--- config.mk ---
export PLATFORM = ihp-sg13g2
export DESIGN_NAME = flow_ctrl_fsm
export DESIGN_NICKNAME = d
export VERILOG_FILES = /design/src/rtl/flow_ctrl_pkg.sv /design/src/rtl/fifo_err_chk.sv /design/src/rtl/flow_ctrl_fsm.sv
export SDC_FILE = /design/constraint.sdc
export NUM_CORES = 1
export LEC_CHECK = 0
export BUFFER_PORTS_ARGS = -buffer_cell sg13g2_buf_1
export CAP_MARGIN = 20
export CORE_MARGIN = 22
export CORE_UTILIZATION = 38
export CTS_CLUSTER_DIAMETER = 100
export DETAILED_ROUTE_END_ITERATION = 7
export PLACE_DENSITY_LB_ADDON = 0.2
export SLEW_MARGIN = 15
export SYNTH_ARGS = -nofsm -noshare
export SYNTH_HDL_FRONTEND = slang
export SYNTH_SLANG_ARGS = --single-unit
export TNS_END_PERCENT = 5
--- constraint.sdc ---
create_clock -name clk -period 1.2 [get_ports clk]
set_input_delay 0.12 -clock clk [delete_from_list [all_inputs] [get_ports clk]]
set_output_delay 0.12 -clock clk [all_outputs]
set_load 0.02 [all_outputs]
--- src/rtl/flow_ctrl_pkg.sv ---
// Shared definitions for the multi-FIFO flow-control controller: state
// encoding, widths and the per-channel FIFO misuse rule.
package flow_ctrl_pkg;

    localparam int STATE_W      = 3;
    localparam int TH_WIDTH_DEF = 4;
    localparam int ERR_CNT_W    = 8;

    typedef enum logic [STATE_W-1:0] {
        RESET  = 3'd0,
        INIT   = 3'd1,
        IDLE   = 3'd2,
        ACTIVE = 3'd3,
        ERROR  = 3'd4
    } state_e;

    // A FIFO is misused when it claims full and empty at once, is written
    // while full without a compensating read, or is read while empty
    // without a compensating write.
    function automatic logic fifo_misuse(input logic full, input logic empty,
                                         input logic wr, input logic rd);
        return (full & empty) | (full & wr & ~rd) | (empty & rd & ~wr);
    endfunction

    // States in which channel errors accumulate into the sticky mask.
    function automatic logic is_supervised(input state_e s);
        return (s == IDLE) || (s == ACTIVE) || (s == ERROR);
    endfunction

endpackage

--- src/rtl/fifo_err_chk.sv ---
// Combinational error detector for one supervised FIFO channel.
module fifo_err_chk
    import flow_ctrl_pkg::*;
(
    input  logic full,
    input  logic empty,
    input  logic wr,
    input  logic rd,
    output logic err
);

    assign err = fifo_misuse(full, empty, wr, rd);

endmodule

--- src/rtl/flow_ctrl_fsm.sv ---
// Multi-FIFO flow-control FSM (RESET/INIT/IDLE/ACTIVE/ERROR) with threshold
// latching and sticky per-channel error mask. Define FLOW_CTRL_ERR_CNT_EN to add err_cnt.
module flow_ctrl_fsm
    import flow_ctrl_pkg::*;
#(
    parameter int NUM_FIFOS = 4,
    parameter int TH_WIDTH  = TH_WIDTH_DEF
) (
    input  logic                 clk,
    input  logic                 reset,
    input  logic                 init_req,
    input  logic [TH_WIDTH-1:0]  umbral_mf_in,
    input  logic [TH_WIDTH-1:0]  umbral_vc_in,
    input  logic [TH_WIDTH-1:0]  umbral_d_in,
    input  logic [NUM_FIFOS-1:0] fifo_full,
    input  logic [NUM_FIFOS-1:0] fifo_empty,
    input  logic [NUM_FIFOS-1:0] fifo_wr,
    input  logic [NUM_FIFOS-1:0] fifo_rd,
    output logic [TH_WIDTH-1:0]  umbral_mf_out,
    output logic [TH_WIDTH-1:0]  umbral_vc_out,
    output logic [TH_WIDTH-1:0]  umbral_d_out,
    output logic                 init_out,
    output logic                 idle_out,
    output logic                 active_out,
    output logic                 error_out,
    output logic [NUM_FIFOS-1:0] error_ch,
    output logic [STATE_W-1:0]   state,
    output logic [STATE_W-1:0]   next_state
`ifdef FLOW_CTRL_ERR_CNT_EN
    ,
    output logic [ERR_CNT_W-1:0] err_cnt
`endif
);

    state_e               state_r;
    state_e               next_state_s;
    logic [NUM_FIFOS-1:0] err_s;
    logic                 any_err_s;
    logic                 all_empty_s;
    logic                 th_nonzero_s;
    logic [TH_WIDTH-1:0]  umbral_mf_r;
    logic [TH_WIDTH-1:0]  umbral_vc_r;
    logic [TH_WIDTH-1:0]  umbral_d_r;
    logic [NUM_FIFOS-1:0] error_ch_r;
    logic                 init_r;
    logic                 idle_r;
    logic                 active_r;
    logic                 error_r;

    for (genvar g = 0; g < NUM_FIFOS; g++) begin : g_chk
        fifo_err_chk u_fifo_err_chk (
            .full  (fifo_full[g]),
            .empty (fifo_empty[g]),
            .wr    (fifo_wr[g]),
            .rd    (fifo_rd[g]),
            .err   (err_s[g])
        );
    end

    assign any_err_s    = |err_s;
    assign all_empty_s  = &fifo_empty;
    assign th_nonzero_s = (|umbral_mf_r) | (|umbral_vc_r) | (|umbral_d_r);

    // Next-state decision: error beats init_req, init_req beats data activity.
    always_comb begin
        next_state_s = RESET;
        case (state_r)
            RESET: begin
                next_state_s = INIT;
            end
            INIT: begin
                if (init_req) begin
                    next_state_s = INIT;
                end else if (th_nonzero_s) begin
                    next_state_s = IDLE;
                end else begin
                    next_state_s = INIT;
                end
            end
            IDLE: begin
                if (any_err_s) begin
                    next_state_s = ERROR;
                end else if (init_req) begin
                    next_state_s = INIT;
                end else if (!all_empty_s) begin
                    next_state_s = ACTIVE;
                end else begin
                    next_state_s = IDLE;
                end
            end
            ACTIVE: begin
                if (any_err_s) begin
                    next_state_s = ERROR;
                end else if (init_req) begin
                    next_state_s = INIT;
                end else if (all_empty_s) begin
                    next_state_s = IDLE;
                end else begin
                    next_state_s = ACTIVE;
                end
            end
            ERROR: begin
                if (any_err_s) begin
                    next_state_s = ERROR;
                end else begin
                    next_state_s = RESET;
                end
            end
            default: begin
                next_state_s = RESET;
            end
        endcase
    end

    // State register.
    always_ff @(posedge clk) begin
        if (reset) begin
            state_r <= RESET;
        end else begin
            state_r <= next_state_s;
        end
    end

    // Threshold capture; values survive ERROR and RESET, only reset clears them.
    always_ff @(posedge clk) begin
        if (reset) begin
            umbral_mf_r <= {TH_WIDTH{1'b0}};
            umbral_vc_r <= {TH_WIDTH{1'b0}};
            umbral_d_r  <= {TH_WIDTH{1'b0}};
        end else if ((state_r == INIT) && init_req) begin
            umbral_mf_r <= umbral_mf_in;
            umbral_vc_r <= umbral_vc_in;
            umbral_d_r  <= umbral_d_in;
        end else begin
            umbral_mf_r <= umbral_mf_r;
            umbral_vc_r <= umbral_vc_r;
            umbral_d_r  <= umbral_d_r;
        end
    end

    // Sticky per-channel error mask, cleared by the RESET state.
    always_ff @(posedge clk) begin
        if (reset) begin
            error_ch_r <= {NUM_FIFOS{1'b0}};
        end else if (state_r == RESET) begin
            error_ch_r <= {NUM_FIFOS{1'b0}};
        end else if (is_supervised(state_r)) begin
            error_ch_r <= error_ch_r | err_s;
        end else begin
            error_ch_r <= error_ch_r;
        end
    end

    // Status flags registered from next_state so they track the state register exactly.
    always_ff @(posedge clk) begin
        if (reset) begin
            init_r   <= 1'b0;
            idle_r   <= 1'b0;
            active_r <= 1'b0;
            error_r  <= 1'b0;
        end else begin
            init_r   <= (next_state_s == INIT);
            idle_r   <= (next_state_s == IDLE);
            active_r <= (next_state_s == ACTIVE);
            error_r  <= (next_state_s == ERROR);
        end
    end

`ifdef FLOW_CTRL_ERR_CNT_EN
    logic [ERR_CNT_W-1:0] err_cnt_r;

    // Saturating count of entries into ERROR; the RESET state leaves it alone.
    always_ff @(posedge clk) begin
        if (reset) begin
            err_cnt_r <= {ERR_CNT_W{1'b0}};
        end else if ((next_state_s == ERROR) && (state_r != ERROR) &&
                     (err_cnt_r != {ERR_CNT_W{1'b1}})) begin
            err_cnt_r <= err_cnt_r + {{(ERR_CNT_W-1){1'b0}}, 1'b1};
        end else begin
            err_cnt_r <= err_cnt_r;
        end
    end

    assign err_cnt = err_cnt_r;
`endif

    assign umbral_mf_out = umbral_mf_r;
    assign umbral_vc_out = umbral_vc_r;
    assign umbral_d_out  = umbral_d_r;
    assign error_ch      = error_ch_r;
    assign init_out      = init_r;
    assign idle_out      = idle_r;
    assign active_out    = active_r;
    assign error_out     = error_r;
    assign state         = state_r;
    assign next_state    = next_state_s;

endmodule

==> results of run 1 <==
kinds of logic after synthesis:
kind of cell | share of synthesized area, %
other cells | 0.3425
compound gates | 13.53
simple gates | 31.42
flops | 50.86
buf+inv | 3.853
area by class of cell:
type | count | area [µm²]
fill | 322 | 2500
sequential | 22 | 1080
multi-input combinational | 105 | 958.0
timing repair buffer | 72 | 551.6
tie | 22 | 159.7
clock buffer | 5 | 72.58
clock inverter | 2 | 10.89
inverter | 2 | 10.89
layout by cell type (no fill, tap or decap):
cell	netlist	layout
o21ai_1	6	6
nor4_1	4	4
a221oi_1	1	1
nor2b_1	7	7
buf_1	4	67
nor2b_2	1	1
dfrbpq_1	22	21
dfrbpq_2	0	1
nor3_1	4	4
and3_1	1	1
tiehi	1	22
or3_2	1	1
or2_1	1	1
buf_2	2	3
nand4_1	4	4
inv_1	2	4
nand3_1	2	2
nand3b_1	5	5
nand2_1	32	32
a21oi_1	24	23
buf_4	0	6
and2_1	4	4
nand2b_1	4	4
a21oi_2	0	1
nor2_1	2	2
buf_8	1	1
and4_1	2	2
per-layer routing:
| metal | up-vias | track usage (%) | part of all wire, % |
|---|---|---|---|
| Metal1 | 657 | - | - |
| Metal2 | 505 | 15.05 | 58 |
| Metal3 | 38 | 7.669 | 39 |
| Metal4 | 0 | 0 | 2.9 |
| Metal5 | - | 0 | 0 |
flip-flops by register name (all words and copies together), names as in the netlist:
signal and cells:
umbral_vc_out 4, state 3, error_ch 4, idle_out 1, active_out 1, umbral_mf_out 4, umbral_d_out 4, init_out 1
how the worst max path moves through the flow:
| stage | slack, ns | cells after the start | start | endpoint |
|---|---|---|---|---|
| CTS | -0.06 | 6 | state[1]$_SDFF_PP0_ | next_state[1] |
| finish | -0.11 | 6 | state[1]$_SDFF_PP0_ | next_state[1] |
| detailed placement | 0.05 | 7 | fifo_rd[0] | next_state[1] |
| global placement | 0.11 | 7 | fifo_rd[0] | next_state[0] |
| floorplan | 0.08 | 6 | state[1]$_SDFF_PP0_ | next_state[1] |
| global route | -0.17 | 6 | state[1]$_SDFF_PP0_ | next_state[1] |
per-stage QoR:
stage                     total power, µW  setup TNS [ns]  hold WS [ns]  worst slack [ns]
after floorplan                      1278               0        0.2258           0.08353
after global routing                 1793         -0.3400       0.08392           -0.1724
final                                1711         -0.1575       0.09089           -0.1075
after detailed placement             1383               0        0.2905           0.05120
after global placement               1373               0        0.2870            0.1108
after CTS                            1724        -0.05692       0.08551          -0.05692
critical path, delay by kind of cell, from the launching register on:
family,cells,cell delay (ns)
simple gates,4,0.55
flops,1,0.19
compound gates,1,0.18
buf+inv,1,0.08
power groups by stage:
stage	clock, µW	sequential (µW)	combinational [µW]
6_report	321	1080	312
5_1_grt	361	1080	350
4_1_cts	337	1080	310
3_5_place_dp	0	1090	293
3_3_place_gp	0	1090	284
2_1_floorplan	0	1120	162
timing repair:
item                       4_1_cts  5_1_grt
cloned                           0        0
hold buffers                     0        0
setup buffers                    6        1
setup endpoints to repair        2        5
resized for setup                4        3
pin swaps                        5        3
==> impl_metrics.json, run 1 <==
{
  "outcome": "complete, but fails checks",
  "violations": "setup timing",
  "r2r_end": "idle_out$_SDFF_PP0_",
  "cts.path.max_buffers": 2,
  "grt_max_degree": 9,
  "drcViolationCount": 0,
  "wire_per_inst_um": 23.22,
  "vias_per_cell": 5.217,
  "core_mm2": 0.005343,
  "avgSynthCellArea_um2": 15.47,
  "area_growth_pct": 34.16,
  "fin_skew_ns": 0.005572,
  "r2r_cells": 9,
  "cts_tree": "done",
  "slew_headroom_pct": 91.51,
  "drive_gt1_share_pct": 6.087,
  "hold_violations": 0,
  "cts_htree_levels": 2,
  "fin_util_pct": 53.21,
  "ys_seq_area_share_pct": 50.86,
  "grt_pass1_wl_um": 8222,
  "post-synth-top-area-fraction_pct": 50.86,
  "dieWidth_um": 118.7,
  "max_freq_mhz": 764.8,
  "seq_power_share_pct": 63.0,
  "hold_path_end": "umbral_vc_out[2]$_SDFFE_PP0P_",
  "maxSlewViolCount": 0,
  "r2r_setup_slack_ns": -0.05,
  "slowest_stage": "nand4_1",
  "antenna_found_initial": 0,
  "metal3WireLength_um": 2076,
  "yosysUniqueCellTypes": 24,
  "clk_latency_ns": 0.19,
  "ys_seq_elements": 22,
  "start_kind": "flip-flop",
  "wl_metal4_um": 157,
  "io-pin-count": 57,
  "drv_fanout": 0,
  "num_rows": 19,
  "p_sw_share_pct": 21.53,
  "netlist_instances": 137,
  "chipHeight_um": 118.7,
  "vias": 1200,
  "peakVddDrop_mv": 5.662,
  "path_cells": "nor2b_2 > and2_1 > nand4_1 > o21ai_1 > and2_1 > buf_8",
  "synth_most_common_cell": "nand2_1",
  "design_area_mm2": 0.002843,
  "hold_start": "umbral_vc_in[2]",
  "fin_ws_ns": -0.1075,
  "clock_sinks": 22,
  "power_density_mw_per_mm2": 601.9,
  "ant_nets": 0,
  "drt_iter0_markers": 81,
  "dp_hpwl_um": 4515,
  "p_switching_uw": 368.3,
  "dieArea_mm2": 0.01408,
  "yosysWarnings": 1,
  "pwr-share-clk_pct": 18.7,
  "r2r-start": "state[1]$_SDFF_PP0_",
  "initial_core_util_pct": 39.66,
  "fin_cells": 230,
  "p_int_uw": 1343,
  "endpoint_kind": "output pin",
  "cts.clk_slew.worst_paths_ns": 0.05,
  "layout_min_cycle_time_ns": 1.308,
  "wl_metal2_um": 3107,
  "synthFlopType": "dfrbpq_1",
  "critPathMaxStageDelay_ns": 0.21,
  "period_share_pct": 109.0,
  "yosys.area.top_type": "dfrbpq_1",
  "cap_viol_max_count": 0,
  "numCtsBuffers": 5,
  "track_usage_pct": 5.439,
  "crit_type": "flip-flop to output pin",
  "antennaDiodeCount": 0,
  "arrival_ns": 1.19,
  "routabilityCongestion": 0.5194,
  "portBuffers": 56,
  "power_frac_comb_pct": 18.2,
  "crit_path_max_fanout": 3,
  "dp_cells": 216,
  "hold_depth": 3,
  "synth_commonest_cells": "32 x nand2_1, 24 x a21oi_1, 22 x dfrbpq_1",
  "dr.pass1.iters": 4,
  "cpMostUsedCell": "and2_1",
  "p_leak_uw": 0.1635,
  "placed_area_mm2": 0.002680,
  "min_path_type": "input port to flip-flop",
  "overflow": 0,
  "synth_area_leaders": "dfrbpq_1 51%, nand2_1 11%, a21oi_1 10%, nand3b_1 3.0%, nor2b_1 3.0%",
  "grt_pass1_vias": 1239,
  "rsz0062_at_grt": "yes",
  "taps": 0,
  "nets": 261,
  "cp.required_ns": 1.08,
  "worst_pin_slew_ns": 0.2129,
  "syn-cell-area_mm2": 0.002119,
  "finalSetupViolations": 2,
  "root_buffer": "buf_4",
  "wl_um": 5341
}
(Power assumes the default switching activity.)
==> run 2: changes to the inputs <==
- TNS_END_PERCENT: 5 -> default
==> run 2 against run 1 <==
First-iteration DRC count decreased by 8.6%. Global-route usage stayed put. The run still ends with setup timing unresolved. Sequential power about the same. Highest routed layer unchanged. Clock skew is essentially flat. Clock power barely moved. Largest power group unchanged.
==> impl_metrics.json, run 2 (synthesized netlist as in run 1, its figures left out) <==
{
  "outcome": "complete, but fails checks",
  "violations": "setup timing",
  "path_buf_inv": 1,
  "peakVddDrop_mv": 7.405,
  "p_leak_uw": 0.1626,
  "slowest_stage": "dfrbpq_2",
  "ctsHoldBuffers": 0,
  "power_density_mw_per_mm2": 599.7,
  "grt_pass1_vias": 1239,
  "final_common_cell": "buf_1",
  "io-pin-count": 57,
  "wire_per_inst_um": 23.45,
  "initial_core_util_pct": 39.66,
  "crit_path_max_fanout": 3,
  "cts_htree_levels": 2,
  "worst_pin_slew_ns": 0.2055,
  "min_path_type": "input port to flip-flop",
  "ant_nets": 0,
  "cts.clk_slew.worst_paths_ns": 0.05,
  "area_growth_pct": 36.39,
  "finalSetupViolations": 1,
  "critPathMaxStageDelay_ns": 0.19,
  "fin_ws_ns": -0.05680,
  "maxSlewViolCount": 0,
  "path_cells": "nor2b_2 > and2_1 > nand4_1 > o21ai_1 > and2_1 > buf_8",
  "grt_util_metal2_pct": 15.05,
  "r2r_cells": 7,
  "pwr-share-clk_pct": 18.5,
  "max_freq_mhz": 795.7,
  "fin_skew_ns": 0.005504,
  "layout_common_cells": "66 x buf_1, 32 x nand2_1, 23 x a21oi_1",
  "chipHeight_um": 118.7,
  "p_switching_uw": 374.4,
  "layout_min_cycle_time_ns": 1.257,
  "dieWidth_um": 118.7,
  "nets": 260,
  "cp.required_ns": 1.08,
  "drcViolationCount": 0,
  "arrival_ns": 1.14,
  "track_usage_pct": 5.439,
  "fin_util_pct": 54.09,
  "drive_gt1_share_pct": 9.170,
  "rsz0062_at_grt": "yes",
  "period_share_pct": 104.7,
  "root_buffer": "buf_4",
  "vias": 1210,
  "clk_latency_ns": 0.19,
  "power_frac_comb_pct": 18.9,
  "core_mm2": 0.005343,
  "portBuffers": 56,
  "dieArea_mm2": 0.01408,
  "dr.pass1.iters": 4,
  "taps": 0,
  "cap_viol_max_count": 0,
  "p_sw_share_pct": 21.60,
  "use_metal3_pct": 7.669,
  "seq_power_share_pct": 62.7,
  "cts_tree": "done",
  "routabilityCongestion": 0.5194,
  "use_metal4_pct": 0,
  "crit_family": "simple AND/OR/NAND/NOR gates",
  "drv_fanout": 0,
  "hold_depth": 3,
  "crit_type": "flip-flop to output pin",
  "num_rows": 19,
  "setup_tns_ns": -0.05680,
  "cpMostUsedCell": "and2_1",
  "grt_pass1_wl_um": 8222,
  "overflow": 0,
  "p_total_uw": 1733,
  "grt_max_degree": 9,
  "numCtsBuffers": 5,
  "slew_headroom_pct": 91.80,
  "start_kind": "flip-flop",
  "crit_cells": 6,
  "hold_violations": 0,
  "antennaDiodeCount": 0,
  "clock_sinks": 22,
  "p_int_uw": 1359,
  "busiest_layer": "Metal2",
  "drt_iter0_markers": 74,
  "vias_per_cell": 5.284,
  "holdWs_ns": 0.09210,
  "endpoint_kind": "output pin",
  "cts.path.max_buffers": 2,
  "wl_um": 5370,
  "dp_hpwl_um": 4515,
  "antenna_found_initial": 0
}
-- run 2: cell count changes in the layout (fill, tap and decap cells not counted) --
cell / delta
buf_1: -1
buf_2: -1
buf_8: +1
dfrbpq_1: -4
dfrbpq_2: +4
nor4_1: -3
nor4_2: +3
-- run 2: layout make-up --
cell class,count,area (µm²)
tie,22,159.7
timing repair buffer,71,558.8
multi-input combinational,105,990.7
fill,315,2453
clock inverter,2,10.89
inverter,2,10.89
clock buffer,5,72.58
sequential,22,1087
-- run 2: metal layers --
metal | part of all wire, % | vias up | wire length, µm
Metal4 | 3.7 | 0 | 199
Metal3 | 39 | 45 | 2087
Metal2 | 57 | 511 | 3083
Metal5 | 0 | - | 0
Metal1 | - | 654 | -
-- run 2: tightest hold or removal path, cell delays in order --
cell,delay [ns]
buf_1,0.05
nand2_1,0.03
a21oi_1,0.05
-- run 2: path summary, 6_finish.rpt --
path / start / to / slack (ns)
worst min register to register: error_ch[3]$_SDFFE_PP0P_ / error_ch[3]$_SDFFE_PP0P_ / 0.30
worst min-delay path: umbral_vc_in[2] / umbral_vc_out[2]$_SDFFE_PP0P_ / 0.09
worst max register to register: state[1]$_SDFF_PP0_ / idle_out$_SDFF_PP0_ / 0.08
worst max-delay path: state[1]$_SDFF_PP0_ / next_state[1] / -0.06
-- run 2: metrics by stage --
step                cells  cell area [µm²]  setup WS, ns
finish                229             2890      -0.05680
global route          229             2890       -0.1286
CTS                   229             2830      -0.05692
detailed placement    216             2680       0.05120
global placement      216             2680        0.1108
floorplan             158             2272       0.08353
-- run 2: timing repair --
action                                  4_1_cts  5_1_grt
endpoints found under the hold margin         0        0
setup buffers                                 6        2
resized for setup                             4       12
pin swaps                                     5        9
endpoints found under the setup margin        2        5
-- run 2: power by group through the flow --
| stage | Clock, µW | Sequential (µW) | Combinational (µW) |
|---|---|---|---|
| 5_1_grt | 361 | 1090 | 364 |
| 3_5_place_dp | 0 | 1090 | 293 |
| 6_report | 320 | 1090 | 327 |
| 3_3_place_gp | 0 | 1090 | 284 |
| 2_1_floorplan | 0 | 1120 | 162 |
| 4_1_cts | 337 | 1080 | 310 |
